### src/rtl/avg_arb_pkg.sv
// Shared definitions for the rounded-average arbiter slice.
//   out_state_t     : output register occupancy (EMPTY / FULL)
//   idw()           : requester-id width, max(1, clog2(n))
//   rst_last_grant(): last_grant reset value, chosen so requester 0 wins first
package avg_arb_pkg;

    typedef enum logic {
        ST_EMPTY = 1'b0,
        ST_FULL  = 1'b1
    } out_state_t;

    function automatic int idw(input int n);
        if (n <= 2) begin
            return 1;
        end
        return $clog2(n);
    endfunction

    function automatic int rst_last_grant(input int n);
        return n - 1;
    endfunction

endpackage

### src/rtl/avg_round_unit.sv
// Combinational rounded average avg = (a + b + 1) >> 1.
//   a, b : W-bit unsigned operands
//   avg  : W-bit rounded average
// The sum is carried in W+1 bits, so the result can never overflow.
module avg_round_unit #(
    parameter int W = 8
) (
    input  logic [W-1:0] a,
    input  logic [W-1:0] b,
    output logic [W-1:0] avg
);

    function automatic logic [W-1:0] round_avg(input logic [W-1:0] x, input logic [W-1:0] y);
        logic [W:0] sum;
        sum = {1'b0, x} + {1'b0, y} + (W+1)'(1);
        return sum[W:1];
    endfunction

    assign avg = round_avg(a, b);

endmodule

### src/rtl/avg_share_arbiter.sv
// Shares one rounded-average datapath among NREQ requesters.
//   clk, rst    : clock, synchronous active-high reset
//   req_valid   : per-requester offer of an operand pair
//   req_a/req_b : packed operands, requester i at [i*W +: W]
//   req_ready   : one-hot grant, pair consumed on valid & ready
//   out_valid   : output register holds a result
//   out_avg     : rounded average of the granted pair
//   out_id      : index of the requester that produced out_avg
//   out_ready   : consumer backpressure
//   done_cnt    : results taken by the consumer, wraps modulo 2^CNT_W
module avg_share_arbiter
    import avg_arb_pkg::*;
#(
    parameter  int NREQ  = 4,
    parameter  int W     = 8,
    parameter  int CNT_W = 16,
    localparam int IDW   = idw(NREQ)
) (
    input  logic              clk,
    input  logic              rst,
    input  logic [NREQ-1:0]   req_valid,
    input  logic [NREQ*W-1:0] req_a,
    input  logic [NREQ*W-1:0] req_b,
    output logic [NREQ-1:0]   req_ready,
    output logic              out_valid,
    output logic [W-1:0]      out_avg,
    output logic [IDW-1:0]    out_id,
    input  logic              out_ready,
    output logic [CNT_W-1:0]  done_cnt
);

    localparam int RST_LAST_GRANT = rst_last_grant(NREQ);

    out_state_t     state;
    logic [IDW-1:0] last_grant;
    logic [IDW-1:0] winner;
    logic           load;
    logic [W-1:0]   a_p0;
    logic [W-1:0]   b_p0;
    logic [W-1:0]   avg_p0;

    // Rotating-priority search starting just after the last accepted grant.
    always_comb begin
        winner = '0;
        for (int k = NREQ; k >= 1; k--) begin
            if (req_valid[(int'(last_grant) + k) % NREQ]) begin
                winner = IDW'((int'(last_grant) + k) % NREQ);
            end
        end
    end

    // A pair is taken only when the output register is free or being drained
    // this cycle; reset blocks all grants.
    assign load      = !rst && (|req_valid) && ((state == ST_EMPTY) || out_ready);
    assign req_ready = load ? (NREQ'(1) << winner) : '0;

    // ---- stage p0: operand mux and shared rounding datapath ----
    assign a_p0 = req_a[int'(winner)*W +: W];
    assign b_p0 = req_b[int'(winner)*W +: W];

    avg_round_unit #(
        .W (W)
    ) u_round (
        .a   (a_p0),
        .b   (b_p0),
        .avg (avg_p0)
    );

    // ---- output register ----
    always_ff @(posedge clk) begin
        if (rst) begin
            state      <= ST_EMPTY;
            out_avg    <= '0;
            out_id     <= '0;
            done_cnt   <= '0;
            last_grant <= IDW'(RST_LAST_GRANT);
        end else begin
            if ((state == ST_FULL) && out_ready) begin
                done_cnt <= done_cnt + CNT_W'(1);
            end
            case (state)
                ST_EMPTY: begin
                    if (load) begin
                        state <= ST_FULL;
                    end
                end
                ST_FULL: begin
                    // Reload in the same cycle as a drain keeps one result per cycle.
                    if (out_ready && !load) begin
                        state <= ST_EMPTY;
                    end
                end
                default: state <= ST_EMPTY;
            endcase
            if (load) begin
                out_avg    <= avg_p0;
                out_id     <= winner;
                last_grant <= winner;
            end
        end
    end

    assign out_valid = (state == ST_FULL);

endmodule
### config.mk
export PLATFORM = asap7
export DESIGN_NAME = avg_share_arbiter
export DESIGN_NICKNAME = d
export VERILOG_FILES = /design/src/rtl/avg_arb_pkg.sv /design/src/rtl/avg_round_unit.sv /design/src/rtl/avg_share_arbiter.sv
export SDC_FILE = /design/constraint.sdc
export NUM_CORES = 1
export LEC_CHECK = 0
export BUFFER_PORTS_ARGS = -buffer_cell BUFx2_ASAP7_75t_R
export CAP_MARGIN = 20
export CORE_MARGIN = 1.2
export CORE_UTILIZATION = 47
export CORNER = WC
export DETAILED_ROUTE_END_ITERATION = 16
export HOLD_SLACK_MARGIN = 6.0
export PLACE_DENSITY = 0.79
export SYNTH_ARGS = -nofsm -noshare
export SYNTH_HDL_FRONTEND = slang
export SYNTH_HIERARCHICAL = 1
export SYNTH_MINIMUM_KEEP_SIZE = 0
export SYNTH_SLANG_ARGS = --single-unit
### constraint.sdc
# times in ps, capacitances in fF
create_clock -name clk -period 590 [get_ports clk]
set_clock_uncertainty 5 [all_clocks]
set_input_delay 29.5 -clock clk [delete_from_list [all_inputs] [get_ports clk]]
set_output_delay 29.5 -clock clk [all_outputs]
set_load 0.5 [all_outputs]
[Yosys cells after proc, flatten, opt, wreduce, memory -nomap -nowiden]
Cells that the tools add are included.
Cells by class
  eq/ne operators: 0
  reductions and logical operators: 12
  muxes and demuxes: 20
  multiply operators: 0
  bitwise operators: 5
  div/mod/pow operators: 0
  add/subtract/negate cells: 7
  shifts and indexed selects: 3
  magnitude comparators: 4
Operator list (count)
  32-bit by 6-bit variable part select with 8-bit output: 2
  16-bit by 1-bit adder with 16-bit output (second input constant): 1
  3-bit by 4-bit < comparator with 1-bit output (second input constant): 4
  1-bit 2-to-1 mux: 10
  8-bit by 8-bit adder with 9-bit output: 1
  9-bit by 1-bit adder with 9-bit output (second input constant): 1
  1-bit binary-select mux with 2-bit select: 4
  2-bit 2-to-1 mux: 4
  2-bit OR reduction: 4
  2-bit by 1-bit adder with 2-bit output (second input constant): 2
  2-bit adder (second input constant): 2
  1-bit AND (first input constant): 4
  1-bit logical AND: 4
  4-bit 2-to-1 mux: 1
  4-bit OR reduction: 1
  1-bit by 2-bit left shift with 4-bit output (first input constant): 1
  1-bit logical NOT: 2
  1-bit one-hot mux with 2 select lines: 1
  1-bit logical OR: 1
  1-bit inverter: 1
Storage, ports and cells
  output and inout port bits: 31
  logic and storage cells: 56
  bits in writable memories: 0
  register bits: 29
  input port bits: 71
  ROM bits: 0
  latch bits: 0
  memories kept: 0

[Logic depth before layout (Yosys ltp)]
Gate-level depths: netlist of the first run.
  word-level depth: 13
  mapped depth: 14

[Modules after synthesis]
The synthesis of the first run kept the hierarchy.
Modules (own cells, without submodules)
  avg_share_arbiter: sequential area each 8.456 um^2, cells an instance 264, instances 1, area an instance 32.236 um^2
  avg_round_unit: sequential area each 0.000 um^2, cells an instance 50, instances 1, area an instance 6.065 um^2

[Worst setup path before layout of the first run]
Ideal clock, no wire load.
  kind: reg2reg
  start: reg last_grant[1]
  end: reg out_avg[5]
  arrival time: 636.0 ps
  library setup time: 28.8 ps
  cell stages (with the launch flop): 14
  required time: 556.2 ps
  clock period less this slack: 669.8 ps
  buffers on the path: 1
  path slack: -79.8 ps
  cell sequence: DFFHQNx1 > INVx1 > AND3x1 > OAI21x1 > BUFx2 > AO21x1 > OA21x2 > OR2x2 > FAx1 > INVx1 > AO221x1 > AO31x2 > XOR2x2 > AO21x1
On the way
  word-level cells in the longest chain between the ends: 11
  elaborated cells on any way between the ends: 24
  classes of those cells: add/sub: 6; shift: 2; mux: 16
RTL lines
  start: declaration: line avg_share_arbiter.sv:35  | logic [IDW-1:0] last_grant;
  start signal: assignment: line avg_share_arbiter.sv:76  | last_grant <= IDW'(RST_LAST_GRANT);
  start signal: assignment: line avg_share_arbiter.sv:98  | last_grant <= winner;
  2-bit by 1-bit adder with 2-bit output: line avg_share_arbiter.sv:46, avg_share_arbiter.sv:47
  1-bit binary-select mux with 2-bit select: line avg_share_arbiter.sv:46  | if (req_valid[(int'(last_grant) + k) % NREQ]) begin
  1-bit 2-to-1 mux (implied by the code) (2 in series): line avg_share_arbiter.sv:46
  2-bit 2-to-1 mux (3 in series): line avg_share_arbiter.sv:46
  2-bit 2-to-1 mux (*): line avg_share_arbiter.sv:46
  32-bit by 6-bit variable part select with 8-bit output (*): line avg_share_arbiter.sv:59  | assign b_p0 = req_b[int'(winner)*W +: W];
  named net b_p0[0]: line avg_share_arbiter.sv:39  | logic [W-1:0] b_p0;
  8-bit by 8-bit adder with 9-bit output (*): line avg_round_unit.sv:15  | sum = {1'b0, x} + {1'b0, y} + (W+1)'(1);
  9-bit by 1-bit adder with 9-bit output (*): line avg_round_unit.sv:15
  named net avg_p0[5]: line avg_share_arbiter.sv:40  | logic [W-1:0] avg_p0;
  end signal: assignment: line avg_share_arbiter.sv:96  | out_avg <= avg_p0;
  end: declaration: line avg_share_arbiter.sv:26  | output logic [W-1:0] out_avg,
The timed path passes the listed nets; every way through them passes the cells marked *. The select of a mux whose other input is x is not followed.
A chain may end at the register's enable or synchronous reset.

[Worst setup path in the final report of the first run]
  start: reg last_grant[1]
  end: reg out_avg[4]
On the way
  word-level cells in the longest chain between the ends: 11
  elaborated cells on any way between the ends: 24
  classes of those cells: add/sub: 6; shift: 2; mux: 16
RTL lines
  2-bit by 1-bit adder with 2-bit output: line avg_share_arbiter.sv:46, avg_share_arbiter.sv:47
  1-bit binary-select mux with 2-bit select: line avg_share_arbiter.sv:46
  1-bit 2-to-1 mux (implied by the code) (2 in series): line avg_share_arbiter.sv:46
  2-bit 2-to-1 mux (3 in series): line avg_share_arbiter.sv:46
  2-bit 2-to-1 mux (*): line avg_share_arbiter.sv:46
  32-bit by 6-bit variable part select with 8-bit output (*): line avg_share_arbiter.sv:58  | assign a_p0 = req_a[int'(winner)*W +: W];
  named net a_p0[0]: line avg_share_arbiter.sv:38  | logic [W-1:0] a_p0;
  8-bit by 8-bit adder with 9-bit output (*): line avg_round_unit.sv:15
  9-bit by 1-bit adder with 9-bit output (*): line avg_round_unit.sv:15
  named net avg_p0[4]: line avg_share_arbiter.sv:40
Marks and branches as above.

==> run metrics, run 1 <==
syn nets 386; Syn. warnings 33; Routed Wire Length 901 um; CP bufs+invs 3; status complete, but fails checks; hold path depth 4; core region area 77.4 um^2; Psw 0.0000760 W; peak per-stage delay on the critical path 115 ps; count of cell types in the netlist 37; Final nets 535; Row Count 32; Final period util 1.09; CP Capture Type flip-flop; clock sinks 29; Clk pin slew, worst setup/hold paths 44 ps; Slew Limit Fails 0; starting density of the core 0.495; largest family of logic cells by synthesized area compound AO/OA/AOI/OAI gates; sequential area share after synthesis 0.221; Residual DRC 0; Pint 0.000165 W; VDD IR-drop max 1.83 mV; Vias 3,443; root buffer cell BUFx2; Sw Share 0.314; CP startpoint kind flip-flop; dpl cell area 49.7 um^2; DR iter-0 viols 88; failing checks negative setup slack; leakage power total 675 nW; post-DP HPWL 729 um; Inserted Clock Buffers 5; slowest CP cell DFFHQNx1; Worst-Margin Slew 132 ps; vias per cell 6.52; Clk network pwr share 0.143; Worst-Skew Late Latency 73 ps; vias in the first global route 3,468; largest net degree at the start of global routing 26; number of cells on the critical path 12; f_max 1550 MHz; Setup Viol. Count Final 7; Adder-Cell Fraction of Synth Area 0.0156; mapped cell area 38.3 um^2; Die X 11.4 um; Compound-Gate Fraction of Synth Area 0.413; Post-Syn Instances 314; crit-path max FO 6; Die Area 131 um^2; worst-case reg-to-reg path depth 12; Area Overhead vs Synth 37.4%; Synth Area per Inst 0.122 um^2; Seq pwr share 0.256; setup ws final -53.8 ps; final hold violations 0; Max Root-Sink Buffers 2; Comb power frac 0.600; Post-synth top flop DFFHQNx1; Rel. slew slack 0.586; crit path DAT 692 ps; CTS tree built; post-synthesis register bit count 29; first-pass GRT wire length 1.48 mm; family with the most delay on the worst path compound AO/OA/AOI/OAI gates; ANT nets after route 0; GRT Total Usage 0.0829; max_cap viols 0; DR WL/cell 1.71 um; IO buf count 101; fraction of registers with async set/reset 0; GRT Residual Overflow 0; XOR/XNOR share of the synthesized area 0.0811; routability-driven placement congestion ratio 0.547; Fillers 400; share of cells above drive strength 1 0.647; final instance area 52.6 um^2; TNS Setup -272 ps; die height 11.4 um; Setup Crit Path Kind flip-flop to flip-flop; CP required 638 ps; # H-tree levels 2; antenna cells 0; cells along the critical path INVx2 > AND3x4 > BUFx6f > OA211x2 > AO21x1 > OA21x2 > BUFx3 > OR3x1 > AO221x1 > AO221x1 > XOR2x2 > AO21x1; RSZ-0062 raised after global routing true; Pre-antenna DRT Iters 4; PD cells 4590 nW/um^2; Period minus WS final 644 ps; simple-gate share of the synthesized area 0.173; io pins 102; Hold WC Path Type input pin to flip-flop
## final cells by class
cell class                      instances  area (um^2)  share of cell area
Tap cell                               64         1.87              0.0355
Multi-Input combinational cell        219         26.5               0.503
Timing Repair Buffer                  164         13.0               0.248
Sequential cell                        29         8.46               0.161
Clock buffer                            8        0.846              0.0161
Inverter                               44         1.94              0.0368
## worst min-delay path, delay by kind of cell
kind,cells,cell delay (ps)
AOI/OAI and AO/OA,1,35
and+or+nand+nor,1,15
buffers and inverters,2,48
## layout by cell type, fill, tap and decap left out, drive strengths merged
cell / instances
AND2: 19
AND3: 14
AO21: 28
AO211: 16
AO22: 2
AO221: 4
AO31: 1
AOI21: 2
AOI211: 1
AOI22: 1
AOI221: 1
BUF: 172
DFFHQN: 29
FA: 1
INV: 44
MAJ: 3
NAND2: 3
NOR2: 3
NOR3: 2
OA21: 24
OA211: 35
OA31: 3
OAI21: 7
OR2: 5
OR3: 18
OR4: 5
OR5: 2
XNOR2: 12
XOR2: 7
## metrics by stage
step,power [W],worst slack [ps],instances,hold WS (ps),utilization
after floorplan,0.000165,-60.9,314,49.9,-
after global placement,0.000200,-39.6,502,83.6,0.642
after detailed placement,0.000202,-56.6,502,84.2,0.642
after CTS,0.000241,-42.1,525,21.2,0.677
after global routing,0.000251,-66.9,528,19.6,0.680
final,0.000242,-53.8,528,22.8,0.680
## synth_stat cells (2+ instances only)
cell type,count,area share
XNOR2x1,4,0.018
OA31x2,2,0.011
XNOR2x2,8,0.033
NOR3x1,2,0.0084
NOR2x1,3,0.0069
AOI21x1,2,0.0061
DFFHQNx1,29,0.22
OR5x1,2,0.0061
AO211x2,16,0.097
OA211x2,35,0.11
OR2x2,4,0.0091
XOR2x2,7,0.029
OR3x1,17,0.039
MAJx2,3,0.010
AND3x1,13,0.030
AO221x1,4,0.015
BUFx2,19,0.036
OR4x1,4,0.011
INVx1,44,0.050
BUFx3,3,0.0069
NAND2x1,3,0.0069
AND2x2,18,0.041
AO22x1,2,0.0069
OAI21x1,7,0.021
OA21x2,24,0.064
AO21x1,28,0.064
## timing repair
action	4_1_cts	5_1_grt
gates resized for setup	11	0
hold buffers	2	0
gates cloned	3	0
pin swaps	7	6
setup buffers	10	3
setup endpoints to repair	5	7
hold endpoints to repair	2	0
## cell families (layout without fill, tap and decap cells)
| logic type | Yosys count | count (layout) |
|---|---|---|
| buffers and inverters | 67 | 216 |
| AOI/OAI and AO/OA | 124 | 125 |
| adders and majority gates | 4 | 4 |
| DFF | 29 | 29 |
| xor gates and xnor gates | 19 | 19 |
| and+or+nand+nor | 71 | 71 |
## sequential cells by signal (all words and copies together) (netlist names)
signal and count:
done_cnt 16, last_grant 2, out_avg 8, out_id 2, out_valid 1
## final timing paths
path                                   start                 endpoint  slack [ps]
setup / recovery  last_grant[1]$_SDFFE_PP1P_  out_avg[4]$_SDFFE_PP0P_         -54
hold / removal                     out_ready     out_valid$_SDFF_PP0_          23
setup reg to reg  last_grant[1]$_SDFFE_PP1P_  out_avg[4]$_SDFFE_PP0P_         -54
hold reg to reg       out_id[1]$_SDFFE_PP0P_   out_id[1]$_SDFFE_PP0P_          93
## power groups by stage
stage / registers [W] / clock network (W) / logic, W
detailed placement: 0.0000639 / 0 / 0.000138
CTS: 0.0000620 / 0.0000349 / 0.000144
floorplan: 0.0000638 / 0 / 0.000101
finish: 0.0000620 / 0.0000346 / 0.000145
global route: 0.0000624 / 0.0000364 / 0.000153
global placement: 0.0000638 / 0 / 0.000137
## routing by layer
metal,wire length [um],GRT usage,part of all wire,vias to the layer above
M2,314,0.162,0.35,1768
M3,445,0.175,0.49,193
M1,-,-,-,1412
M6,0,0,0,0
M5,66,0.0371,0.073,0
M4,75,0.0281,0.083,70
M7,0,0,0,-
No activity file was read; power rests on OpenSTA's default activity.
==> run 2: changes to the inputs <==
--- a/config.mk
+++ b/config.mk
@@ -8,13 +8,11 @@
 export BUFFER_PORTS_ARGS = -buffer_cell BUFx2_ASAP7_75t_R
 export CAP_MARGIN = 20
 export CORE_MARGIN = 1.2
-export CORE_UTILIZATION = 47
+export CORE_UTILIZATION = 46
 export CORNER = WC
 export DETAILED_ROUTE_END_ITERATION = 16
 export HOLD_SLACK_MARGIN = 6.0
-export PLACE_DENSITY = 0.79
+export PLACE_DENSITY = 0.78
 export SYNTH_ARGS = -nofsm -noshare
 export SYNTH_HDL_FRONTEND = slang
-export SYNTH_HIERARCHICAL = 1
-export SYNTH_MINIMUM_KEEP_SIZE = 0
 export SYNTH_SLANG_ARGS = --single-unit
==> run metrics, run 2 <==
status complete, but fails checks (unchanged); failing checks negative setup slack (unchanged); sequential area share after synthesis 0.244 (was 0.221); IO buf count 101 (unchanged); Pre-antenna DRT Iters 2 (was 4); Rel. slew slack 0.660 (was 0.586); RSZ-0062 raised after global routing true (unchanged); max_cap viols 0 (unchanged); GRT Total Usage 0.0792 (was 0.0829); max reg flops 16 (unchanged); largest registers done_cnt (16), out_avg (8) (unchanged); Die X 11.1 um (was 11.4 um); Final period util 1.21 (was 1.09); top-count cell post-synth INVx1 (unchanged); Inserted Clock Buffers 5 (unchanged); Final nets 519 (was 535); fraction of registers with async set/reset 0 (unchanged); Worst-Skew Late Latency 73 ps (about the same); starting density of the core 0.482 (was 0.495); cells along the critical path AND2x2 > AO21x1 > AO32x1 > BUFx3 > OA211x2 > OR4x2 > BUFx6f > MAJx2 > MAJx2 > MAJx2 > MAJx2 > XNOR2x2 > OAI21x1 (was INVx2 > AND3x4 > BUFx6f > OA211x2 > AO21x1 > OA21x2 > BUFx3 > OR3x1 > AO221x1 > AO221x1 > XOR2x2 > AO21x1); Fillers 415 (was 400); VDD IR-drop max 1.24 mV (was 1.83 mV); syn nets 371 (was 386); root buffer cell BUFx2 (unchanged); vias per cell 6.35 (was 6.52); antenna cells 0 (unchanged); Clk pin slew, worst setup/hold paths 42 ps (was 44 ps); mapped cell area 34.6 um^2 (was 38.3 um^2); CP Capture Type flip-flop (unchanged); most frequent cells in the layout BUFx2 (154), INVx1 (32), AND3x1 (29), DFFHQNx1 (29), AO21x1 (24) (was BUFx2 (153), INVx1 (43), OA211x2 (35)); area share of the largest cell type after synthesis 0.244 (was 0.221); io pins 102 (unchanged); count of cell types in the netlist 34 (was 37); simple-gate share of the synthesized area 0.274 (was 0.173); final instance area 47.6 um^2 (was 52.6 um^2); Area Overhead vs Synth 37.5% (was 37.4%); dpl cell area 46.0 um^2 (was 49.7 um^2); Hold Worst Slack 19.9 ps (was 22.8 ps); final hold violations 0 (unchanged); post-DP HPWL 660 um (was 729 um); post-route insts no fill 510 (was 528); die height 11.1 um (was 11.4 um); Row Count 31 (was 32); DR WL/cell 1.56 um (was 1.71 um); share of cells above drive strength 1 0.587 (was 0.647); slowest CP cell DFFHQNx1 (unchanged); largest family of logic cells by synthesized area compound AO/OA/AOI/OAI gates (unchanged); Routed Wire Length 795 um (was 901 um); Setup Crit Path Kind flip-flop to flip-flop (unchanged); Synth Area per Inst 0.116 um^2 (was 0.122 um^2); Post-synth top flop DFFHQNx1 (unchanged); XOR/XNOR share of the synthesized area 0.0842 (was 0.0811); CP required 636 ps (was 638 ps); first-pass GRT wire length 1.32 mm (was 1.48 mm); CP dominant cell by count MAJx2; ANT nets after route 0 (unchanged); clock sinks 29 (unchanged); Period minus WS final 714 ps (was 644 ps); Slew Limit Fails 0 (unchanged); post-synthesis register bit count 29 (unchanged); commonest cells in the netlist INVx1 (32), AND3x1 (29), DFFHQNx1 (29) (was INVx1 (44), OA211x2 (35), DFFHQNx1 (29)); Setup Viol. Count Final 7 (unchanged); f_max 1400 MHz (was 1550 MHz); CP startpoint kind flip-flop (unchanged); core region area 71.9 um^2 (was 77.4 um^2); setup ws final -124 ps (was -53.8 ps); routability-driven placement congestion ratio 0.501 (was 0.547); crit-path max FO 6 (unchanged); Max Root-Sink Buffers 2 (unchanged); PD cells 4420 nW/um^2 (was 4590 nW/um^2); vias in the first global route 3,170 (was 3,468); Vias 3,239 (was 3,443); leading cell type in the layout, fill and taps excluded BUFx2 (unchanged); CP bufs+invs 2 (was 3); DR iter-0 viols 59 (was 88); Residual DRC 0 (unchanged); GRT Residual Overflow 0 (unchanged); Hold WC Path Type input pin to flip-flop (unchanged); leakage power total 605 nW (was 675 nW); largest net degree at the start of global routing 22 (was 26); family with the most delay on the worst path adder cells (was compound AO/OA/AOI/OAI gates); peak per-stage delay on the critical path 103 ps (was 115 ps); Post-Syn Instances 299 (was 314); Area contributors post-synth DFFHQNx1 (24%), AND3x1 (7.3%), AO21x1 (6.1%) (was DFFHQNx1 (22%), OA211x2 (11%), AO211x2 (9.7%)); placed insts 493 (was 502); Compound-Gate Fraction of Synth Area 0.279 (was 0.413); Die Area 123 um^2 (was 131 um^2); CTS tree built (unchanged); crit path DAT 759 ps (was 692 ps); Adder-Cell Fraction of Synth Area 0.0211 (was 0.0156); Syn. warnings 1 (was 33); # H-tree levels 2 (unchanged); area leader, netlist DFFHQNx1 (unchanged); Worst-Margin Slew 109 ps (was 132 ps); Largest Register done_cnt (unchanged); Core Util, Final 0.662 (was 0.680)
## run 2: cell count changes after synthesis, moves of 3 or more
cell     previous run  this run
AND3x1             13        29
AND4x1              0         9
AO211x2            16         2
AO21x1             28        24
AO221x1             4         1
BUFx2              19        16
INVx1              44        32
NAND2x1             3         6
OA211x2            35        15
OA21x2             24        18
OAI21x1             7        14
OR2x2               4        11
OR3x1              17        23
XNOR2x2             8        11
## run 2: cell families after synthesis
family                   Yosys count
AO/OA/AOI/OAI                     86
XOR/XNOR                          18
adder cells (fa/ha/maj)            5
buffers and inverters             56
flip-flops                        29
AND/OR/NAND/NOR                  105
## run 2: final timing paths
check	startpoint	end	slack [ps]	cells past startpoint
worst max-delay path	last_grant[1]$_SDFFE_PP1P_	out_avg[5]$_SDFFE_PP0P_	-124	13
worst min-delay path	out_ready	out_valid$_SDFF_PP0_	20	4
worst max register to register	last_grant[1]$_SDFFE_PP1P_	out_avg[5]$_SDFFE_PP0P_	-124	13
worst min register to register	out_avg[5]$_SDFFE_PP0P_	out_avg[5]$_SDFFE_PP0P_	88	2
## run 2: repair_timing
action | 4_1_cts | 5_1_grt
resized for setup | 9 | 3
endpoints found under the setup margin | 10 | 12
cloned | 1 | 1
pin swaps | 14 | 14
setup buffers | 2 | 4
hold endpoints to repair | 7 | 0
hold buffers | 2 | 0
## run 2: report_power, final
part / internal [W] / switching, W / total, W
logic: 0.0000747 / 0.0000495 / 0.000125
clock network: 0.0000106 / 0.0000148 / 0.0000254
registers: 0.0000567 / 0.00000345 / 0.0000602
total: 0.000142 / 0.0000678 / 0.000210
## run 2: cell type report
type	count	area, um^2	area share
multi-input cells	216	23.1	0.485
repair buffers	161	12.1	0.255
flip-flops and latches	29	8.46	0.178
well taps	62	1.81	0.0380
inverters	34	1.52	0.0319
clock buffers	8	0.583	0.0123
## run 2: stage by stage
| step | power (W) | setup slack, ps | TNS [ps] |
|---|---|---|---|
| global placement | 0.000181 | -107 | -484 |
| floorplan | 0.000154 | -163 | -629 |
| detailed placement | 0.000182 | -122 | -567 |
| global route | 0.000219 | -138 | -683 |
| finish | 0.000210 | -124 | -584 |
| CTS | 0.000210 | -121 | -594 |
## run 2: worst reg2reg max path: cells and delay by family (launching register included)
kind                     cells  stage delay (ps)
AO/OA/AOI/OAI                4              170
flip-flops                   1              103
buffers and inverters        2               77
adder cells (fa/ha/maj)      4              171
AND/OR/NAND/NOR              2              123
XOR/XNOR                     1               42
## run 2: metal layers
metal / vias up / GRT usage / routed length [um]
M5: 0 / 0.0291 / 45
M7: - / 0 / 0
M1: 1346 / - / -
M3: 202 / 0.159 / 366
M6: 0 / 0 / 0
M4: 52 / 0.0389 / 92
M2: 1639 / 0.160 / 291
